<file path="config.mk">
export PLATFORM = asap7
export DESIGN_NAME = psmac_seq
export DESIGN_NICKNAME = d
export VERILOG_FILES = /design/src/rtl/psmac_pkg.sv /design/src/rtl/psmac_seq_fa_cell.sv /design/src/rtl/psmac_seq.sv
export SDC_FILE = /design/constraint.sdc
export NUM_CORES = 1
export LEC_CHECK = 0
export BUFFER_PORTS_ARGS = -buffer_cell BUFx2_ASAP7_75t_R
export CAP_MARGIN = 25
export CORE_MARGIN = 1.2
export CORE_UTILIZATION = 53
export CORNER = BC
export CTS_CLUSTER_SIZE = 14
export DETAILED_ROUTE_END_ITERATION = 8
export PLACE_DENSITY = 0.77
export SYNTH_ARGS = -nofsm -noshare
export SYNTH_HDL_FRONTEND = slang
export SYNTH_SLANG_ARGS = --single-unit
</file>
<file path="constraint.sdc">
# times in ps, capacitances in fF
create_clock -name clk -period 414 [get_ports clk]
set_input_delay 41.4 -clock clk [delete_from_list [all_inputs] [get_ports clk]]
set_output_delay 41.4 -clock clk [all_outputs]
set_load 5 [all_outputs]
</file>
<file path="src/rtl/psmac_pkg.sv">
// Shared constants for the bit-serial multiply-accumulate block.
package psmac_pkg;

  localparam int unsigned W_DEF  = 4;
  localparam int unsigned AW_DEF = 12;

  // Sequencer state encodings
  localparam logic [1:0] ST_IDLE = 2'd0;
  localparam logic [1:0] ST_MUL  = 2'd1;
  localparam logic [1:0] ST_ACC  = 2'd2;
  localparam logic [1:0] ST_DONE = 2'd3;

endpackage

</file>
<file path="src/rtl/psmac_seq_fa_cell.sv">
// 1-bit full adder assembled from two half-adder cells.

module ha_cell (
  input  logic i_a,
  input  logic i_b,
  output logic o_s,
  output logic o_c
);

  assign o_s = i_a ^ i_b;
  assign o_c = i_a & i_b;

endmodule

module fa_cell (
  input  logic i_a,
  input  logic i_b,
  input  logic i_c,
  output logic o_s,
  output logic o_c
);

  logic w_s0;
  logic w_c0;
  logic w_c1;

  ha_cell u_ha0 (
    .i_a (i_a),
    .i_b (i_b),
    .o_s (w_s0),
    .o_c (w_c0)
  );

  ha_cell u_ha1 (
    .i_a (w_s0),
    .i_b (i_c),
    .o_s (o_s),
    .o_c (w_c1)
  );

  assign o_c = w_c0 | w_c1;

endmodule

</file>
<file path="src/rtl/psmac_seq.sv">
// Bit-serial multiply-accumulate: acc <= (acc + a*b) mod 2^AW through a
// single shared full-adder cell. AW must be at least 2*W.

module psmac_seq
  import psmac_pkg::*;
#(
  parameter int unsigned W  = W_DEF,
  parameter int unsigned AW = AW_DEF
) (
  input  logic          clk,
  input  logic          rst,
  input  logic          start,
  input  logic          clr,
  input  logic [W-1:0]  a,
  input  logic [W-1:0]  b,
  output logic          ready,
  output logic          done,
  output logic [AW-1:0] acc,
  output logic          ovf
);

  localparam int unsigned BIT_W  = $clog2(AW);
  localparam int unsigned PASS_W = (W > 1) ? $clog2(W) : 1;

  localparam logic [BIT_W-1:0]  BIT_LAST_MUL = BIT_W'(2 * W - 1);
  localparam logic [BIT_W-1:0]  BIT_LAST_ACC = BIT_W'(AW - 1);
  localparam logic [PASS_W-1:0] PASS_LAST    = PASS_W'(W - 1);

  logic [1:0]        r_state;
  logic [W-1:0]      r_a;
  logic [W-1:0]      r_b;
  logic [AW-1:0]     r_pp;
  logic [AW-1:0]     r_sum;
  logic [AW-1:0]     r_acc;
  logic              r_ovf;
  logic              r_carry;
  logic              r_fin;
  logic [BIT_W-1:0]  r_bit;
  logic [PASS_W-1:0] r_pass;

  logic [AW-1:0]     w_mul_addend;
  logic              w_fa_x;
  logic              w_fa_y;
  logic              w_fa_s;
  logic              w_fa_c;

  // Shifted multiplicand for the current pass, gated by the multiplier bit
  always_comb begin
    w_mul_addend = '0;
    if (r_b[r_pass]) begin
      w_mul_addend = {{(AW - W){1'b0}}, r_a} << r_pass;
    end
  end

  // Operand routing into the shared full adder
  always_comb begin
    w_fa_x = 1'b0;
    w_fa_y = 1'b0;
    case (r_state)
      ST_MUL: begin
        w_fa_x = r_pp[r_bit];
        w_fa_y = w_mul_addend[r_bit];
      end
      ST_ACC: begin
        w_fa_x = r_acc[r_bit];
        w_fa_y = r_pp[r_bit];
      end
      default: begin
        w_fa_x = 1'b0;
        w_fa_y = 1'b0;
      end
    endcase
  end

  fa_cell u_fa (
    .i_a (w_fa_x),
    .i_b (w_fa_y),
    .i_c (r_carry),
    .o_s (w_fa_s),
    .o_c (w_fa_c)
  );

  // Sequencer and datapath registers.
  // The ACC sum lands in r_sum so acc stays stable while busy; one extra
  // cycle (r_fin) then commits r_sum and the final carry-out into acc/ovf.
  always_ff @(posedge clk) begin
    if (rst) begin
      r_state <= ST_IDLE;
      r_a     <= '0;
      r_b     <= '0;
      r_pp    <= '0;
      r_sum   <= '0;
      r_acc   <= '0;
      r_ovf   <= 1'b0;
      r_carry <= 1'b0;
      r_fin   <= 1'b0;
      r_bit   <= '0;
      r_pass  <= '0;
    end else begin
      case (r_state)
        ST_IDLE: begin
          if (clr) begin
            r_acc <= '0;
            r_ovf <= 1'b0;
          end
          if (start) begin
            r_a     <= a;
            r_b     <= b;
            r_pp    <= '0;
            r_carry <= 1'b0;
            r_fin   <= 1'b0;
            r_bit   <= '0;
            r_pass  <= '0;
            r_state <= ST_MUL;
          end
        end
        ST_MUL: begin
          r_pp[r_bit] <= w_fa_s;
          if (r_bit == BIT_LAST_MUL) begin
            r_bit   <= '0;
            r_carry <= 1'b0;
            if (r_pass == PASS_LAST) begin
              r_pass  <= '0;
              r_state <= ST_ACC;
            end else begin
              r_pass <= r_pass + PASS_W'(1);
            end
          end else begin
            r_bit   <= r_bit + BIT_W'(1);
            r_carry <= w_fa_c;
          end
        end
        ST_ACC: begin
          if (r_fin) begin
            r_acc   <= r_sum;
            r_ovf   <= r_ovf | r_carry;
            r_carry <= 1'b0;
            r_fin   <= 1'b0;
            r_state <= ST_DONE;
          end else begin
            r_sum[r_bit] <= w_fa_s;
            r_carry      <= w_fa_c;
            if (r_bit == BIT_LAST_ACC) begin
              r_bit <= '0;
              r_fin <= 1'b1;
            end else begin
              r_bit <= r_bit + BIT_W'(1);
            end
          end
        end
        ST_DONE: begin
          r_state <= ST_IDLE;
        end
        default: begin
          r_state <= ST_IDLE;
        end
      endcase
    end
  end

  assign ready = (r_state == ST_IDLE);
  assign done  = (r_state == ST_DONE);
  assign acc   = r_acc;
  assign ovf   = r_ovf;

endmodule

</file>
==> impl_metrics.tcl, run 1 <==
set metrics [dict create \
    cp.arrival_ps 395 \
    grt_overflow 0 \
    diodes 0 \
    cts_max_path_buffers 2 \
    core_um2 85.26 \
    netSwitchingPower_mw 0.09974 \
    powerDensity_nw_per_um2 7867 \
    syn_area_per_cell_um2 0.1191 \
    status "finished, final reports clean" \
    drt-pass1-iter-count 4 \
    placed_cells_incl_taps 463 \
    wl_um 928 \
    clkPwrFrac_pct 33.5 \
    post_cts_resized 0 \
    timing.slew.headroom_pct 45.12 \
    post-dp-hpwl_um 658.9 \
    p_leak_nw 32.66 \
    end_kind "register" \
    setup_violations 0 \
    max_cap_violations 0 \
    htreeDepth 2 \
    grt_max_degree 37 \
    port_buffers 26 \
    layout.cells.non_filler 471 \
    p_int_mw 0.2910 \
    ant_nets 0 \
    vias_per_cell 7.410 \
    fmax_ghz 2.772 \
    die_w_um 11.75 \
    period_share_pct 87.12 \
    wl_per_cell_um 1.970 \
    crit_start "r_bit[1]$_SDFFE_PP0P_" \
    die_height_um 11.75 \
    netlist_top_cells_area "DFFHQNx1 (35%), OA211x2 (11%), OA21x2 (6.8%), NAND2x1 (6.8%), OR3x1 (6.6%)" \
    drtIter0Drc 83 \
    hold_class "in2reg" \
    syn_inst 389 \
    cts.sinks 55 \
    yosysSeqAreaShare_pct 34.62 \
    cp-start-kind "register" \
    post_cts.repair.setup_buffers 0 \
    drive_above_1_share_pct 35.48 \
    worst_r2r_startpoint "r_bit[1]$_SDFFE_PP0P_" \
    finalHoldViolations 0 \
    combPwrFrac_pct 13.5 \
    start_util_pct 54.33 \
    synth_nets 402 \
    cts_buffers 5 \
    path_class "reg2reg" \
    drv_slew 0 \
    clkTransAtPathRegs_ps 37 \
    syn2layout_area_growth_pct 7.239 \
    ir_worst_vdd_mv 3.061 \
    vias 3490 \
    min_from "b[2]" \
    yosys_warnings 1 \
    period_minus_slack_ps 360.7 \
    critPathMaxFanout 21 \
    boundaryPins 27 \
    yosysTopAreaCellShare_pct 34.62 \
    power_switching_share_pct 25.52 \
    clk_latency_ps 44 \
    die_area_um2 138.0 \
    clockRootBuffer "BUFx2" \
    grt.total_usage_pct 8.318 \
    final_nets 415 \
    worstMarginPinSlew_ps 175.6 \
    ys_ff_latch 55 \
    tns_ps 0 \
    routabilityCongestion 0.5997 \
    rows 34 \
    grt_pass1_wl_mm 1.521 \
    route.detailed.drc 0 \
    required_ps 448 \
    skew_ps 5.180 \
    cts_tree "built" \
    postCtsHoldBufs 0 \
    netlist_area_um2 46.32 \
    grt_pass1_vias 3275 \
    p_seq_share_pct 53.0 \
    synth.distinct_cells 31 \
    rsz0062_at_grt "no" \
    yosys.area.top_type "DFFHQNx1" \
]
==> cells in the mapped netlist <==
cell type and instances:
AND2x4 1, INVx1 50, BUFx2 19, AND5x1 1, XNOR2x2 1, OA211x2 42
XOR2x2 1, DFFHQNx1 55, AND2x2 17, AO32x1 2, INVx2 1, OAI21x1 9
BUFx3 5, OR2x2 8, OR4x1 3, OA21x2 31, AOI21x1 10, AOI211x1 2
AND3x1 25, OAI22x1 1, AND4x1 2, OR3x1 35, NOR2x1 13, AO221x1 5
NAND2x1 36, FAx1 1, AO21x1 7, AO22x1 2, OA222x2 1, OR5x1 1
BUFx6f 2
==> power groups by stage <==
stage,Clock (mW),Sequential (mW),Combinational (mW)
after floorplan,0,0.214,0.0473
after global placement,0,0.215,0.0519
after detailed placement,0,0.215,0.0521
after CTS,0.132,0.207,0.0524
after global routing,0.137,0.207,0.0551
final,0.131,0.207,0.0528
==> logic make-up after synthesis <==
logic type | share of synthesized area (%)
XOR/XNOR | 0.6925
buffers and inverters | 9.411
AND/OR/NAND/NOR | 27.23
flip-flops | 34.62
adder cells (fa/ha/maj) | 0.4407
AO/OA/AOI/OAI | 27.60
==> path summary, 6_finish.rpt <==
path | end | slack [ps] | depth (start not counted)
worst max-delay path | r_pp[8]$_SDFFE_PP0P_ | 53 | 11
worst min-delay path | r_b[2]$_SDFFE_PP0P_ | 14 | 2
worst max register to register | r_pp[8]$_SDFFE_PP0P_ | 53 | 11
worst min register to register | r_sum[10]$_SDFFE_PP0P_ | 46 | 2
==> cell type report <==
| class | instances | area [µm²] |
|---|---|---|
| Fill cell | 463 | 35.59 |
| Multi-Input combinational cell | 257 | 25.92 |
| Sequential cell | 55 | 16.04 |
| Timing Repair Buffer | 32 | 2.420 |
| Inverter | 51 | 2.245 |
| Tap cell | 68 | 1.983 |
| Clock buffer | 8 | 1.064 |
==> stage by stage <==
step / instance area (µm²) / power, mW / hold slack (ps) / util [%] / setup WS [ps]
after detailed placement: 48.61 / 0.2667 / 44.67 / 57.01 / 59.76
final: 49.67 / 0.3908 / 13.64 / 58.26 / 53.31
after global routing: 49.67 / 0.3991 / 12.33 / 58.26 / 42.26
after CTS: 49.67 / 0.3912 / 14.18 / 58.26 / 56.85
after global placement: 48.61 / 0.2665 / 44.09 / 57.01 / 65.00
after floorplan: 46.32 / 0.2613 / 42.91 / - / 96.73
==> layout by cell type (no fill, tap or decap), types with 13 or more instances in the layout <==
cell type and count:
INVx1 50, NOR2x1 13, AND2x2 17, OR3x1 35, DFFHQNx1 55, BUFx2 31, AND3x1 25, NAND2x1 36
OA21x2 31, OA211x2 42
==> per-layer routing <==
metal,global-route usage [%],wire length (µm),up-vias,share of wire (%)
M1,-,-,1365,-
M2,19.44,359,1892,39
M3,17.44,464,215,50
M4,1.862,91,18,9.8
M5,1.413,12,0,1.3
M6,0,0,0,0
M7,0,0,-,0
==> sequential cells by signal, indices dropped and copies added (netlist names) <==
signal and flops:
acc 12, r_sum 12, r_fin 1, r_pp 12
r_b 4, r_a 4, r_state 2, r_carry 1
ovf 1, r_pass 2, r_bit 4
==> worst max-delay path, cell delays in order (launching register included) <==
cell and delay (ps):
DFFHQNx1 64, BUFx3 32, NAND2x1 8, OA211x2 26
OA21x2 17, OA222x2 23, AO22x1 24, FAx1 36
BUFx3 19, INVx1 48, AND3x1 30, OA21x2 16
(Power assumes the default switching activity.)
==> run 2: changes to the inputs <==
--- a/config.mk
+++ b/config.mk
@@ -7,6 +7,7 @@
 export LEC_CHECK = 0
 export BUFFER_PORTS_ARGS = -buffer_cell BUFx2_ASAP7_75t_R
 export CAP_MARGIN = 25
+export CORE_ASPECT_RATIO = 1.5
 export CORE_MARGIN = 1.2
 export CORE_UTILIZATION = 53
 export CORNER = BC
==> run 2 against run 1 <==
Effect of this change: routed wire length up 1.6%; combinational power is 0.8% higher; flip-flop and latch count stayed put; sequential share of layout area is 0.29 points lower; cell count grew 3.0%; fmax is 4.5% lower; critical endpoint is now r_pp[4]$_SDFFE_PP0P_; clock skew fell by 1.4 ps; core utilization up 1.6 points; clock power barely moved; largest cell class unchanged; total power fell by 0.74%; critical path type unchanged; first-iteration DRC count is 20% higher.
==> impl_metrics.tcl, run 2 (synthesis results as in run 1) <==
set metrics [dict create \
    status "finished, final reports clean" \
    final_cell_mix "DFFHQNx1 (55), INVx1 (50), OA211x2 (42)" \
    worstMarginPinSlew_ps 126.4 \
    vias 3444 \
    die_height_um 13.85 \
    critical-path-top-delay-family "simple AND/OR/NAND/NOR gates" \
    post_cts_resized 0 \
    ant_nets 0 \
    timing.slew.headroom_pct 60.51 \
    top_layer "M5" \
    post_cts.repair.setup_buffers 0 \
    wl_um 943 \
    path_depth 9 \
    die_w_um 10.03 \
    tns_ps 0 \
    critPathMaxFanout 21 \
    grt_overflow 0 \
    powerDensity_nw_per_um2 7738 \
    fmax_ghz 2.648 \
    drive_above_1_share_pct 35.48 \
    cts_max_path_buffers 2 \
    port_buffers 26 \
    required_ps 451 \
    m2Wirelength_um 319 \
    htreeDepth 2 \
    reg2regPathDepth 9 \
    final_area_um2 50.13 \
    final_common_cell "DFFHQNx1" \
    vias_per_cell 7.101 \
    wl_m4_um 74 \
    max_stage_delay_ps 78 \
    cts_buffers 5 \
    critPathSlowestCell "DFFHQNx1" \
    cp-start-kind "register" \
    min_delay_path_depth 2 \
    post-dp-hpwl_um 690.9 \
    min_to "r_b[2]$_SDFFE_PP0P_" \
    grt_max_degree 26 \
    period_minus_slack_ps 377.6 \
    path_class "reg2reg" \
    max_cap_violations 0 \
    route.detailed.drc 0 \
    path_buf_inv 1 \
    grt_pass1_vias 3163 \
    r2r_slack_ps 36 \
    placed_area_um2 49.11 \
    grt_pass1_wl_mm 1.499 \
    start_util_pct 55.35 \
    die_area_um2 139.0 \
    clkTransAtPathRegs_ps 22 \
    cp.arrival_ps 415 \
    finalHoldViolations 0 \
    final_nets 416 \
    syn2layout_area_growth_pct 8.214 \
    boundaryPins 27 \
    hold_class "in2reg" \
    p_leak_nw 32.75 \
    grt.total_usage_pct 8.354 \
    crit_path_cell_trace "OR5x1 > NAND2x1 > AO21x1 > AND5x1 > AO221x1 > FAx1 > INVx1 > AND3x1 > OA21x2" \
    routabilityCongestion 0.5446 \
    cts.sinks 55 \
    core_um2 83.69 \
    clk_latency_ps 46 \
    end_kind "register" \
    timing.rr.end "r_pp[4]$_SDFFE_PP0P_" \
    rsz0062_at_grt "no" \
    clockRootBuffer "BUFx4" \
    setup_violations 0 \
    routed-wl-m3_um 531 \
    period_share_pct 91.20 \
    cts_tree "built" \
    drtIter0Drc 100 \
    postCtsHoldBufs 0 \
    rows 41 \
    drt-pass1-iter-count 2 \
    drv_slew 0 \
    reg_top3 "acc x12, r_pp x12, r_sum x12" \
    wl_per_cell_um 1.944 \
    diodes 0 \
    min_from "b[2]" \
    ir_worst_vdd_mv 3.531 \
    worst_r2r_startpoint "r_pass[0]$_SDFFE_PP0P_" \
    skew_ps 3.753 \
]
[run 2: per-stage QoR]
step                      power, mW  hold slack (ps)  setup WS (ps)  utilization [%]  cells
after floorplan              0.2613            42.91          96.73                -    389
after global placement       0.2668            43.94          49.38            58.68    478
after detailed placement     0.2670            44.51          41.33            58.68    478
after CTS                    0.3879            14.10          42.68            59.90    485
after global routing         0.3959            12.77          27.52            59.90    485
final                        0.3879            14.26          36.42            59.90    485
[run 2: cell type report]
cell class | instances | area [µm²]
Inverter | 51 | 2.245
Multi-Input combinational cell | 257 | 25.92
Clock buffer | 6 | 0.9477
Tap cell | 82 | 2.391
Sequential cell | 55 | 16.04
Fill cell | 483 | 33.56
Clock inverter | 1 | 0.07290
Timing Repair Buffer | 33 | 2.508
[run 2: worst max-delay path by stage]
stage / start / endpoint / slack [ps]
2_1_floorplan: r_state[1]$_SDFFE_PP0P_ / r_pp[11]$_SDFFE_PP0P_ / 97
3_3_place_gp: r_pass[0]$_SDFFE_PP0P_ / r_pp[5]$_SDFFE_PP0P_ / 49
3_5_place_dp: r_pass[0]$_SDFFE_PP0P_ / r_pp[8]$_SDFFE_PP0P_ / 41
4_1_cts: r_pass[0]$_SDFFE_PP0P_ / r_pp[11]$_SDFFE_PP0P_ / 43
5_1_grt: r_pass[0]$_SDFFE_PP0P_ / r_pp[4]$_SDFFE_PP0P_ / 28
6_report: r_pass[0]$_SDFFE_PP0P_ / r_pp[4]$_SDFFE_PP0P_ / 36
[run 2: worst register-to-register path, stage by stage, from the launching register on]
cell,delay (ps)
DFFHQNx1,78
OR5x1,45
NAND2x1,9
AO21x1,13
AND5x1,25
AO221x1,20
FAx1,60
INVx1,68
AND3x1,36
OA21x2,16
[run 2: where the power goes]
| group | internal (mW) | switching (mW) | leakage (nW) |
|---|---|---|---|
| clock | 0.0627 | 0.0659 | 0.886 |
| sequential | 0.203 | 0.00288 | 9.03 |
| combinational | 0.0208 | 0.0323 | 22.8 |
[run 2: per-layer routing]
| layer | global-route usage, % | up-vias |
|---|---|---|
| M1 | - | 1366 |
| M4 | 1.819 | 19 |
| M2 | 16.73 | 1865 |
| M5 | 1.849 | 0 |
| M7 | 0 | - |
| M6 | 0 | 0 |
| M3 | 19.57 | 194 |
